`config.mk`:
```
export PLATFORM = asap7
export DESIGN_NAME = tag_remap_scoreboard
export DESIGN_NICKNAME = d
export VERILOG_FILES = /design/src/rtl/tag_remap_scoreboard_pkg.sv /design/src/rtl/tag_remap_scoreboard_tag_free_finder.sv /design/src/rtl/tag_remap_scoreboard.sv
export SDC_FILE = /design/constraint.sdc
export NUM_CORES = 1
export LEC_CHECK = 0
export BUFFER_PORTS_ARGS = -buffer_cell BUFx2_ASAP7_75t_R
export CELL_PAD_IN_SITES_DETAIL_PLACEMENT = 1
export CELL_PAD_IN_SITES_GLOBAL_PLACEMENT = 1
export CORE_UTILIZATION = 50
export CORNER = TC
export DETAILED_ROUTE_END_ITERATION = 10
export GPL_ROUTABILITY_DRIVEN = 1
export PLACE_DENSITY_LB_ADDON = 0.05
export SKIP_LAST_GASP = 1
export SLEW_MARGIN = 20
export SYNTH_ARGS = -nofsm -noshare
export SYNTH_HDL_FRONTEND = slang
export SYNTH_HIERARCHICAL = 1
export SYNTH_MINIMUM_KEEP_SIZE = 0
export SYNTH_SLANG_ARGS = --single-unit
export TNS_END_PERCENT = 50
```
`constraint.sdc`:
```
# times in ps, capacitances in fF
create_clock -name i_clk -period 755 [get_ports i_clk]
set_input_delay 37.75 -clock i_clk [delete_from_list [all_inputs] [get_ports i_clk]]
set_output_delay 37.75 -clock i_clk [all_outputs]
set_load 10 [all_outputs]
```
`src/rtl/tag_remap_scoreboard_pkg.sv`:
```
// Shared defaults for the tag remap scoreboard and its slot search helper.
package tag_remap_scoreboard_pkg;

    localparam int DEF_TAG_W = 8;
    localparam int DEF_DEPTH = 16;

endpackage

```
`src/rtl/tag_remap_scoreboard_tag_free_finder.sv`:
```
// Round-robin free-slot search: rotate the free vector by ptr, priority-encode, undo the rotation.
module tag_free_finder
    import tag_remap_scoreboard_pkg::*;
#(
    parameter  int DEPTH   = DEF_DEPTH,
    localparam int LOCAL_W = $clog2(DEPTH)
) (
    input  logic [DEPTH-1:0]   busy_i,
    input  logic [LOCAL_W-1:0] ptr_i,
    output logic               found_o,
    output logic [LOCAL_W-1:0] index_o
);

    logic [DEPTH-1:0]   rot_free;
    logic [LOCAL_W-1:0] src_idx [DEPTH];
    logic [LOCAL_W-1:0] offset;
    logic               hit;

    // DEPTH is a power of two, so the LOCAL_W-bit sum wraps modulo DEPTH for free.
    generate
        for (genvar gi = 0; gi < DEPTH; gi++) begin : g_rot
            assign src_idx[gi]  = LOCAL_W'(gi) + ptr_i;
            assign rot_free[gi] = ~busy_i[src_idx[gi]];
        end
    endgenerate

    always_comb begin
        offset = '0;
        hit    = 1'b0;
        for (int j = DEPTH - 1; j >= 0; j--) begin
            if (rot_free[j]) begin
                offset = LOCAL_W'(j);
                hit    = 1'b1;
            end
        end
    end

    assign found_o = hit;
    assign index_o = hit ? (offset + ptr_i) : '0;

endmodule

```
`src/rtl/tag_remap_scoreboard.sv`:
```
// Slot allocator with tag remap table: wide external tags in, compact local IDs out, tags back on release.
module tag_remap_scoreboard
    import tag_remap_scoreboard_pkg::*;
#(
    parameter  int TAG_W   = DEF_TAG_W,
    parameter  int DEPTH   = DEF_DEPTH,
    localparam int LOCAL_W = $clog2(DEPTH)
) (
    input  logic               i_clk,
    input  logic               i_rst,
    input  logic               i_alloc_valid,
    input  logic [TAG_W-1:0]   i_alloc_tag,
    output logic               o_alloc_ready,
    output logic [LOCAL_W-1:0] o_alloc_local,
    output logic               o_alloc_dup,
    input  logic               i_free_valid,
    input  logic [LOCAL_W-1:0] i_free_local,
    output logic [TAG_W-1:0]   o_free_tag,
    output logic               o_free_err,
    output logic [LOCAL_W:0]   o_count,
    output logic               o_full,
    output logic               o_empty
);

    logic [DEPTH-1:0]   busy_q, busy_d;
    logic [LOCAL_W-1:0] ptr_q, ptr_d;
    logic [LOCAL_W:0]   count_q, count_d;
    logic [TAG_W-1:0]   tag_tbl_q [DEPTH];

    logic               found;
    logic [LOCAL_W-1:0] grant_idx;
    logic               accept;
    logic               legal_free;
    logic [DEPTH-1:0]   dup_hit;

    tag_free_finder #(.DEPTH(DEPTH)) u_finder (
        .busy_i  (busy_q),
        .ptr_i   (ptr_q),
        .found_o (found),
        .index_o (grant_idx)
    );

    assign accept     = i_alloc_valid & found;
    assign legal_free = i_free_valid & busy_q[i_free_local];

    // A granted slot is idle and a legally freed slot is busy, so set and clear never collide.
    generate
        for (genvar gi = 0; gi < DEPTH; gi++) begin : g_slot
            assign dup_hit[gi] = busy_q[gi] & (tag_tbl_q[gi] == i_alloc_tag);
            assign busy_d[gi]  = (accept && (grant_idx == LOCAL_W'(gi)))
                               | (busy_q[gi] & ~(legal_free && (i_free_local == LOCAL_W'(gi))));
        end
    endgenerate

    assign ptr_d   = accept ? (grant_idx + LOCAL_W'(1)) : ptr_q;
    assign count_d = count_q + {{LOCAL_W{1'b0}}, accept} - {{LOCAL_W{1'b0}}, legal_free};

    always_ff @(posedge i_clk or posedge i_rst) begin
        if (i_rst) begin
            busy_q  <= '0;
            ptr_q   <= '0;
            count_q <= '0;
        end else begin
            busy_q  <= busy_d;
            ptr_q   <= ptr_d;
            count_q <= count_d;
        end
    end

    // Table contents are left stale across reset and release; busy qualifies every read.
    always_ff @(posedge i_clk) begin
        if (accept) begin
            tag_tbl_q[grant_idx] <= i_alloc_tag;
        end
    end

    assign o_alloc_ready = found;
    assign o_alloc_local = grant_idx;
    assign o_alloc_dup   = i_alloc_valid & (|dup_hit);
    assign o_free_tag    = tag_tbl_q[i_free_local];
    assign o_free_err    = i_free_valid & ~busy_q[i_free_local];
    assign o_count       = count_q;
    assign o_full        = (count_q == (LOCAL_W + 1)'(DEPTH));
    assign o_empty       = (count_q == '0);

endmodule

```
==> flow_metrics.py, run 1 <==
metrics = {
    "run_status": {
        "outcome": "completed",
    },
    "synthesis": {
        "synth_largest_type_area_fraction_pct": 22.61,
        "seq_total_area_yosys_pct": 28.35,
        "synth.largest_area_cell": "DFFHQNx1_ASAP7_75t_R",
        "synth_most_common_cell": "NAND2x1_ASAP7_75t_R",
        "synthArstFlopShare_pct": 16.34,
        "avgSynthCellArea_um2": 0.1209,
        "yosysUniqueCellTypes": 43,
        "synth_warn": 33,
        "syn_area_um2": 165.1,
        "synthCells": 1366,
        "post_synth_top_cells": "160 x NAND2x1_ASAP7_75t_R, 138 x XNOR2x2_ASAP7_75t_R, 128 x DFFHQNx1_ASAP7_75t_R, 128 x INVx1_ASAP7_75t_R, 122 x AO21x1_ASAP7_75t_R",
        "yosys_register_bits": 153,
        "postSynth.topFlopCell": "DFFHQNx1_ASAP7_75t_R",
        "synth_top_cells_by_area": "DFFHQNx1_ASAP7_75t_R 23%, XNOR2x2_ASAP7_75t_R 13%, NAND2x1_ASAP7_75t_R 8.5%",
    },
    "clock_tree": {
        "sink_count_of_the_clock_tree": 153,
        "cts_max_level": 4,
        "tritoncts": "done",
        "clock_tree.root_cell": "BUFx4_ASAP7_75t_R",
        "insertion_delay_ps": 93,
        "cts.path.max_buffers": 2,
        "post-cts-setup-buffer-count": 0,
        "path_clk_slew_ps": 17,
        "cts-buffers-inserted": 17,
    },
    "global_routing": {
        "grt_first_pass_wirelength_um": 6100,
        "globalRouteOverflowTotal": 0,
        "first_global_vias": 10970,
        "grt_start_max_net_pins": 57,
        "grt_usage_pct": 12.08,
    },
    "drt": {
        "avgViaCountPerCell": 8.041,
        "route.final.wire_length_um": 4075,
        "dr.first_iter.drc_count": 261,
        "count_of_tritonroute_iterations_in_the_first_routing_pass": 4,
        "drcViolationCount": 0,
        "average_wire_per_standard_cell_um": 2.699,
        "routed-via-count": 12140,
        "antenna_left": 0,
    },
    "run": {
        "drv_cap": 0,
    },
    "floorplanning": {
        "fp.dieArea_um2": 406.9,
        "initial_core_util_pct": 50.30,
        "std_cell_rows": 67,
        "die_w_um": 20.17,
        "io_pins": 38,
        "core_area_um2": 328.2,
        "die_h_um": 20.17,
    },
    "worst_setup_path": {
        "worstSetupEndpoint": "tag_tbl_q[11][1]",
        "worstSetupStartpoint": "ptr_q[1]",
        "setup.worst_path.class": "reg2reg",
        "r2r_start": "ptr_q[1]",
        "worst_setup_path_end_kind": "register",
        "r2r_cells": 19,
        "endpoint_of_the_worst_register_to_register_path": "tag_tbl_q[11][1]",
        "critPathMaxFanout": 18,
        "timing.critical_path.from_type": "register",
        "cp_data_arrival_time_ps": 808,
        "worstPathRequired_ps": 835,
        "ff2ff_setup_slack_ps": 28,
    },
    "sta": {
        "worst_slew_pin_slew_ps": 236.3,
        "hold_slack_ps": 5.099,
        "layout_worst_path_cycle_share_pct": 96.33,
        "timing_max_transition_violations_final": 0,
        "finish_stage_setup_viols": 0,
        "maxClockFrequency_mhz": 1375,
        "rsz0062_at_grt": "no",
        "setup_tns_ps": 0,
        "final-hold-violation-count": 0,
        "fin_crit_ps": 727.3,
        "worst_slew_margin_rel_pct": 26.15,
        "skew_ps": 11.17,
    },
    "finish": {
        "drive_gt1_share_pct": 35.25,
        "post_synthesis_to_final_layout_area_growth_pct": 4.292,
        "diodes": 0,
        "num-fill-cells": 2302,
        "ff_latch_area_um2": 46.80,
        "num-nets-final": 1381,
        "multiInputGateArea_um2": 103.8,
    },
    "worst_hold_path": {
        "min-delay-path-class": "in2async",
    },
    "placement": {
        "place.port_buffers": 37,
        "place_congestion": 0.5823,
        "hpwlAfterDp_um": 2928,
    },
}
## cell usage in the layout (no fill, tap or decap), types with 12 or more instances in the layout
master                   count
OA211x2_ASAP7_75t_R        105
XNOR2x2_ASAP7_75t_R        138
TIEHIx1_ASAP7_75t_R         25
OR4x1_ASAP7_75t_R           46
AND3x1_ASAP7_75t_R          48
AND2x2_ASAP7_75t_R          27
NOR2x1_ASAP7_75t_R          75
BUFx3_ASAP7_75t_R           26
BUFx10_ASAP7_75t_R          16
INVx1_ASAP7_75t_R          127
DFFHQNx1_ASAP7_75t_R       128
NAND2x1_ASAP7_75t_R        160
OR3x1_ASAP7_75t_R           74
OAI21x1_ASAP7_75t_R         14
BUFx2_ASAP7_75t_R           37
DFFASRHQNx1_ASAP7_75t_R     25
OA21x2_ASAP7_75t_R          97
AO21x1_ASAP7_75t_R         122
AND4x1_ASAP7_75t_R          12
## repair_timing
item                                    CTS  global route
hold buffers                              0             0
endpoints found under the setup margin    0            13
resized for setup                         0             1
endpoints found under the hold margin     0             0
## layer usage
layer / routed length [um] / part of all wire (%) / global-route usage [%]
M2: 1698 / 42 / 29.06
M3: 2028 / 50 / 25.13
M4: 297 / 7.3 / 2.399
M5: 51 / 1.3 / 1.865
M6: 0 / 0 / 0
M7: 0 / 0 / 0
## state kept, by name, summed over array words and instances (netlist names)
register	flops
busy_q	16
o_count	5
ptr_q	4
tag_tbl_q	128
## worst min path at each step
stage / to / from / slack, ps / depth (start not counted)
final: o_count[4] / i_rst / 5 / 2
after global routing: o_count[4] / i_rst / 4 / 2
after CTS: o_count[4] / i_rst / 5 / 2
after detailed placement: busy_q[1] / busy_q[1] / 63 / 1
after global placement: busy_q[4] / busy_q[4] / 62 / 1
after floorplan: busy_q[0] / busy_q[0] / 58 / 1
## worst max-delay path, cell delays in order (launching register included)
cell                     delay [ps]
DFFASRHQNx1_ASAP7_75t_R          56
INVx1_ASAP7_75t_R                38
INVx3_ASAP7_75t_R                36
OA211x2_ASAP7_75t_R              57
OR3x1_ASAP7_75t_R                30
OA211x2_ASAP7_75t_R              42
OR4x1_ASAP7_75t_R                41
OA22x2_ASAP7_75t_R               28
OA211x2_ASAP7_75t_R              37
OR2x2_ASAP7_75t_R                33
NAND2x1_ASAP7_75t_R              21
FAx1_ASAP7_75t_R                 23
XNOR2x2_ASAP7_75t_R              34
XNOR2x2_ASAP7_75t_R              34
AND2x2_ASAP7_75t_R               36
INVx1_ASAP7_75t_R                16
AND3x1_ASAP7_75t_R               31
BUFx3_ASAP7_75t_R                36
NAND2x1_ASAP7_75t_R              41
OA21x2_ASAP7_75t_R               37
## per-stage QoR
| stage | util [%] | worst slack [ps] | cells | instance area (um2) |
|---|---|---|---|---|
| 2_1_floorplan | - | 44.80 | 1390 | 166.2 |
| 3_3_place_gp | 50.76 | 34.03 | 1478 | 166.6 |
| 3_5_place_dp | 50.76 | 24.97 | 1478 | 166.6 |
| 4_1_cts | 52.46 | 20.54 | 1510 | 172.2 |
| 5_1_grt | 52.46 | 5.822 | 1510 | 172.2 |
| 6_report | 52.46 | 27.68 | 1510 | 172.2 |
## cells by family (layout without fill, tap and decap cells)
| logic type | Yosys count | in the layout | share of synthesized area [%] |
|---|---|---|---|
| xor+xnor | 142 | 142 | 13.82 |
| compound gates | 357 | 357 | 22.62 |
| simple gates | 471 | 471 | 26.19 |
| buf+inv | 240 | 226 | 8.742 |
| flops | 153 | 153 | 28.35 |
| fa+ha+maj | 2 | 2 | 0.2473 |
| other cells | 1 | 25 | 0.02649 |
## final cells by class
cell class,instances,share of cell area [%]
Clock buffer,20,2.506
Clock inverter,12,0.7367
Inverter,129,3.302
Multi-Input combinational cell,972,60.30
Sequential cell,153,27.18
Tap cell,134,2.269
Tie cell,25,0.6351
Timing Repair Buffer,65,3.074
Power of run 1 is not shown: default switching activity piles up to over one toggle a cycle in this logic, so the estimate is an artifact.
==> inputs of run 2 (changes only) <==
REMOVE_ABC_BUFFERS = 1   (was not set)
==> run 2 against run 1 <==
  * Sequential cell count stayed put
  * Core utilization shrank 0.15 points
  * Routed wire length fell by 0.17%
  * Global-route usage fell by 0.10 points
  * Clock skew down 1.3 ps
  * Critical endpoint is now tag_tbl_q[11][7]
  * Clock-buffer cell count increased by 4
  * Critical path type unchanged
  * Worst hold slack worse by 4.5 ps
==> flow_metrics.py, run 2 (same netlist as run 1, synthesis figures left out) <==
metrics = {
    "drt": {
        "highest-signal-layer": "M5",
        "dr_wl_m4_um": 301,
        "average_wire_per_standard_cell_um": 2.698,
        "routed-via-count": 12160,
        "antenna_left": 0,
        "m2Wirelength_um": 1723,
        "wl_m3_um": 1981,
        "dr.first_iter.drc_count": 241,
        "avgViaCountPerCell": 8.060,
        "drcViolationCount": 0,
        "count_of_tritonroute_iterations_in_the_first_routing_pass": 5,
        "route.final.wire_length_um": 4068,
    },
    "worst_setup_path": {
        "worst_setup_path_end_kind": "register",
        "timing.critical_path.slowest_cell_delay_ps": 60,
        "setup.worst_path.class": "reg2reg",
        "timing.critical_path.from_type": "register",
        "critPathSlowestCell": "DFFASRHQNx1_ASAP7_75t_R",
        "critPathMaxFanout": 20,
        "ordered_cell_list_for_the_critical_path": "INVx2 > BUFx6f > NAND2x1 > OA211x2 > AO21x1 > OA211x2 > OR4x1 > OA22x2 > OA211x2 > OR2x2 > NAND2x1 > FAx1 > XNOR2x2 > XNOR2x2 > AND2x2 > INVx1 > AND3x1 > BUFx3 > NAND2x1 > OA21x2",
        "cp_data_arrival_time_ps": 829,
        "worstPathRequired_ps": 836,
    },
    "floorplanning": {
        "std_cell_rows": 67,
        "core_area_um2": 328.2,
        "initial_core_util_pct": 50.30,
        "die_h_um": 20.17,
        "io_pins": 38,
        "fp.dieArea_um2": 406.9,
        "die_w_um": 20.17,
    },
    "finish": {
        "finalInstanceArea_um2": 171.7,
        "largest-register": "tag_tbl_q",
        "largest_register_ff_count": 128,
        "num-nets-final": 1381,
        "drive_gt1_share_pct": 35.30,
        "finalCoreUtilization_pct": 52.31,
        "post_layout_nonfiller_instances": 1508,
        "mostFrequentLayoutCell": "NAND2x1_ASAP7_75t_R",
        "layout_common_cells": "159 x NAND2x1_ASAP7_75t_R, 138 x XNOR2x2_ASAP7_75t_R, 128 x DFFHQNx1_ASAP7_75t_R",
        "diodes": 0,
        "post_synthesis_to_final_layout_area_growth_pct": 3.991,
        "num-fill-cells": 2341,
    },
    "sta": {
        "worst_slew_pin_slew_ps": 235.9,
        "maxClockFrequency_mhz": 1336,
        "fin_crit_ps": 748.6,
        "skew_ps": 9.856,
        "rsz0062_at_grt": "yes",
        "worst_slew_margin_rel_pct": 26.27,
        "timing_max_transition_violations_final": 0,
        "layout_worst_path_cycle_share_pct": 99.15,
        "final-hold-violation-count": 0,
        "finish_stage_setup_viols": 0,
    },
    "clock_tree": {
        "cts_max_level": 4,
        "path_clk_slew_ps": 16,
        "cts.path.max_buffers": 2,
        "sink_count_of_the_clock_tree": 153,
        "insertion_delay_ps": 89,
        "cts_hold_buffers": 0,
        "clock_tree.root_cell": "BUFx4_ASAP7_75t_R",
        "cts-buffers-inserted": 17,
        "tritoncts": "done",
    },
    "run": {
        "drv_cap": 0,
    },
    "placement": {
        "numPlacedInstances": 1478,
        "placed_area_um2": 166.6,
        "place_congestion": 0.5777,
        "place.port_buffers": 37,
        "hpwlAfterDp_um": 2954,
    },
    "run_status": {
        "outcome": "completed",
    },
    "worst_hold_path": {
        "min-delay-path-class": "in2async",
    },
    "global_routing": {
        "grt_start_max_net_pins": 62,
        "grt_first_pass_wirelength_um": 6069,
        "first_global_vias": 11000,
        "globalRouteOverflowTotal": 0,
        "grt_usage_pct": 11.98,
    },
}
## run 2: cell count changes in the layout (fill, tap and decap cells not counted), sizes merged
cell     delta
INV         -5
BUF         +4
CKINVDC     -1
## run 2: path summary, 6_finish.rpt
check	startpoint	end	slack (ps)	cells after the start
max	ptr_q[0]	tag_tbl_q[11][7]	6	20
min	i_rst	o_count[0]	0.6	2
max reg2reg	ptr_q[0]	tag_tbl_q[11][7]	6	20
min reg2reg	busy_q[1]	busy_q[1]	62	1
max in group asynchronous	i_rst	busy_q[0]	694	2
min in group i_clk	i_alloc_valid	ptr_q[3]	13	4
## run 2: cell type report
cell class,count,area [um2],area share [%]
clock buffer,24,4.593,2.675
clock inverter,6,0.4374,0.2548
inverter,129,5.686,3.312
multi-input combinational,972,103.9,60.50
sequential,153,46.80,27.26
tap,134,3.907,2.276
tie,25,1.094,0.6369
timing repair buffer,65,5.293,3.083
## run 2: worst max-delay path, delay by kind of cell (launching register included)
| family | cells | cell delay, ps |
|---|---|---|
| DFF | 1 | 60 |
| buffers and inverters | 4 | 141 |
| and+or+nand+nor | 7 | 218 |
| xor gates and xnor gates | 2 | 70 |
| AOI/OAI and AO/OA | 6 | 212 |
| adders and majority gates | 1 | 26 |
## run 2: through the flow
stage               setup TNS, ps  setup WS (ps)  hold WS (ps)
CTS                             0          15.95         4.662
floorplan                  -16415         -184.7         45.97
global route               -131.0         -10.95        0.2952
global placement                0          28.90         59.81
detailed placement              0          15.37         60.80
finish                          0          6.420        0.6348
## run 2: routing by layer
layer  vias to the layer above  GRT usage (%)
M7                           -              0
M2                        6970          28.94
M4                          45          2.820
M3                         549          24.29
M1                        4591              -
M6                           0              0
M5                           0          2.095
## run 2: what timing repair did
item / CTS / global route
setup buffers: 0 / 0
setup endpoints to repair: 0 / 25
resized for setup: 0 / 2
endpoints found under the hold margin: 0 / 0
Power of run 2 is left out for the same reason.
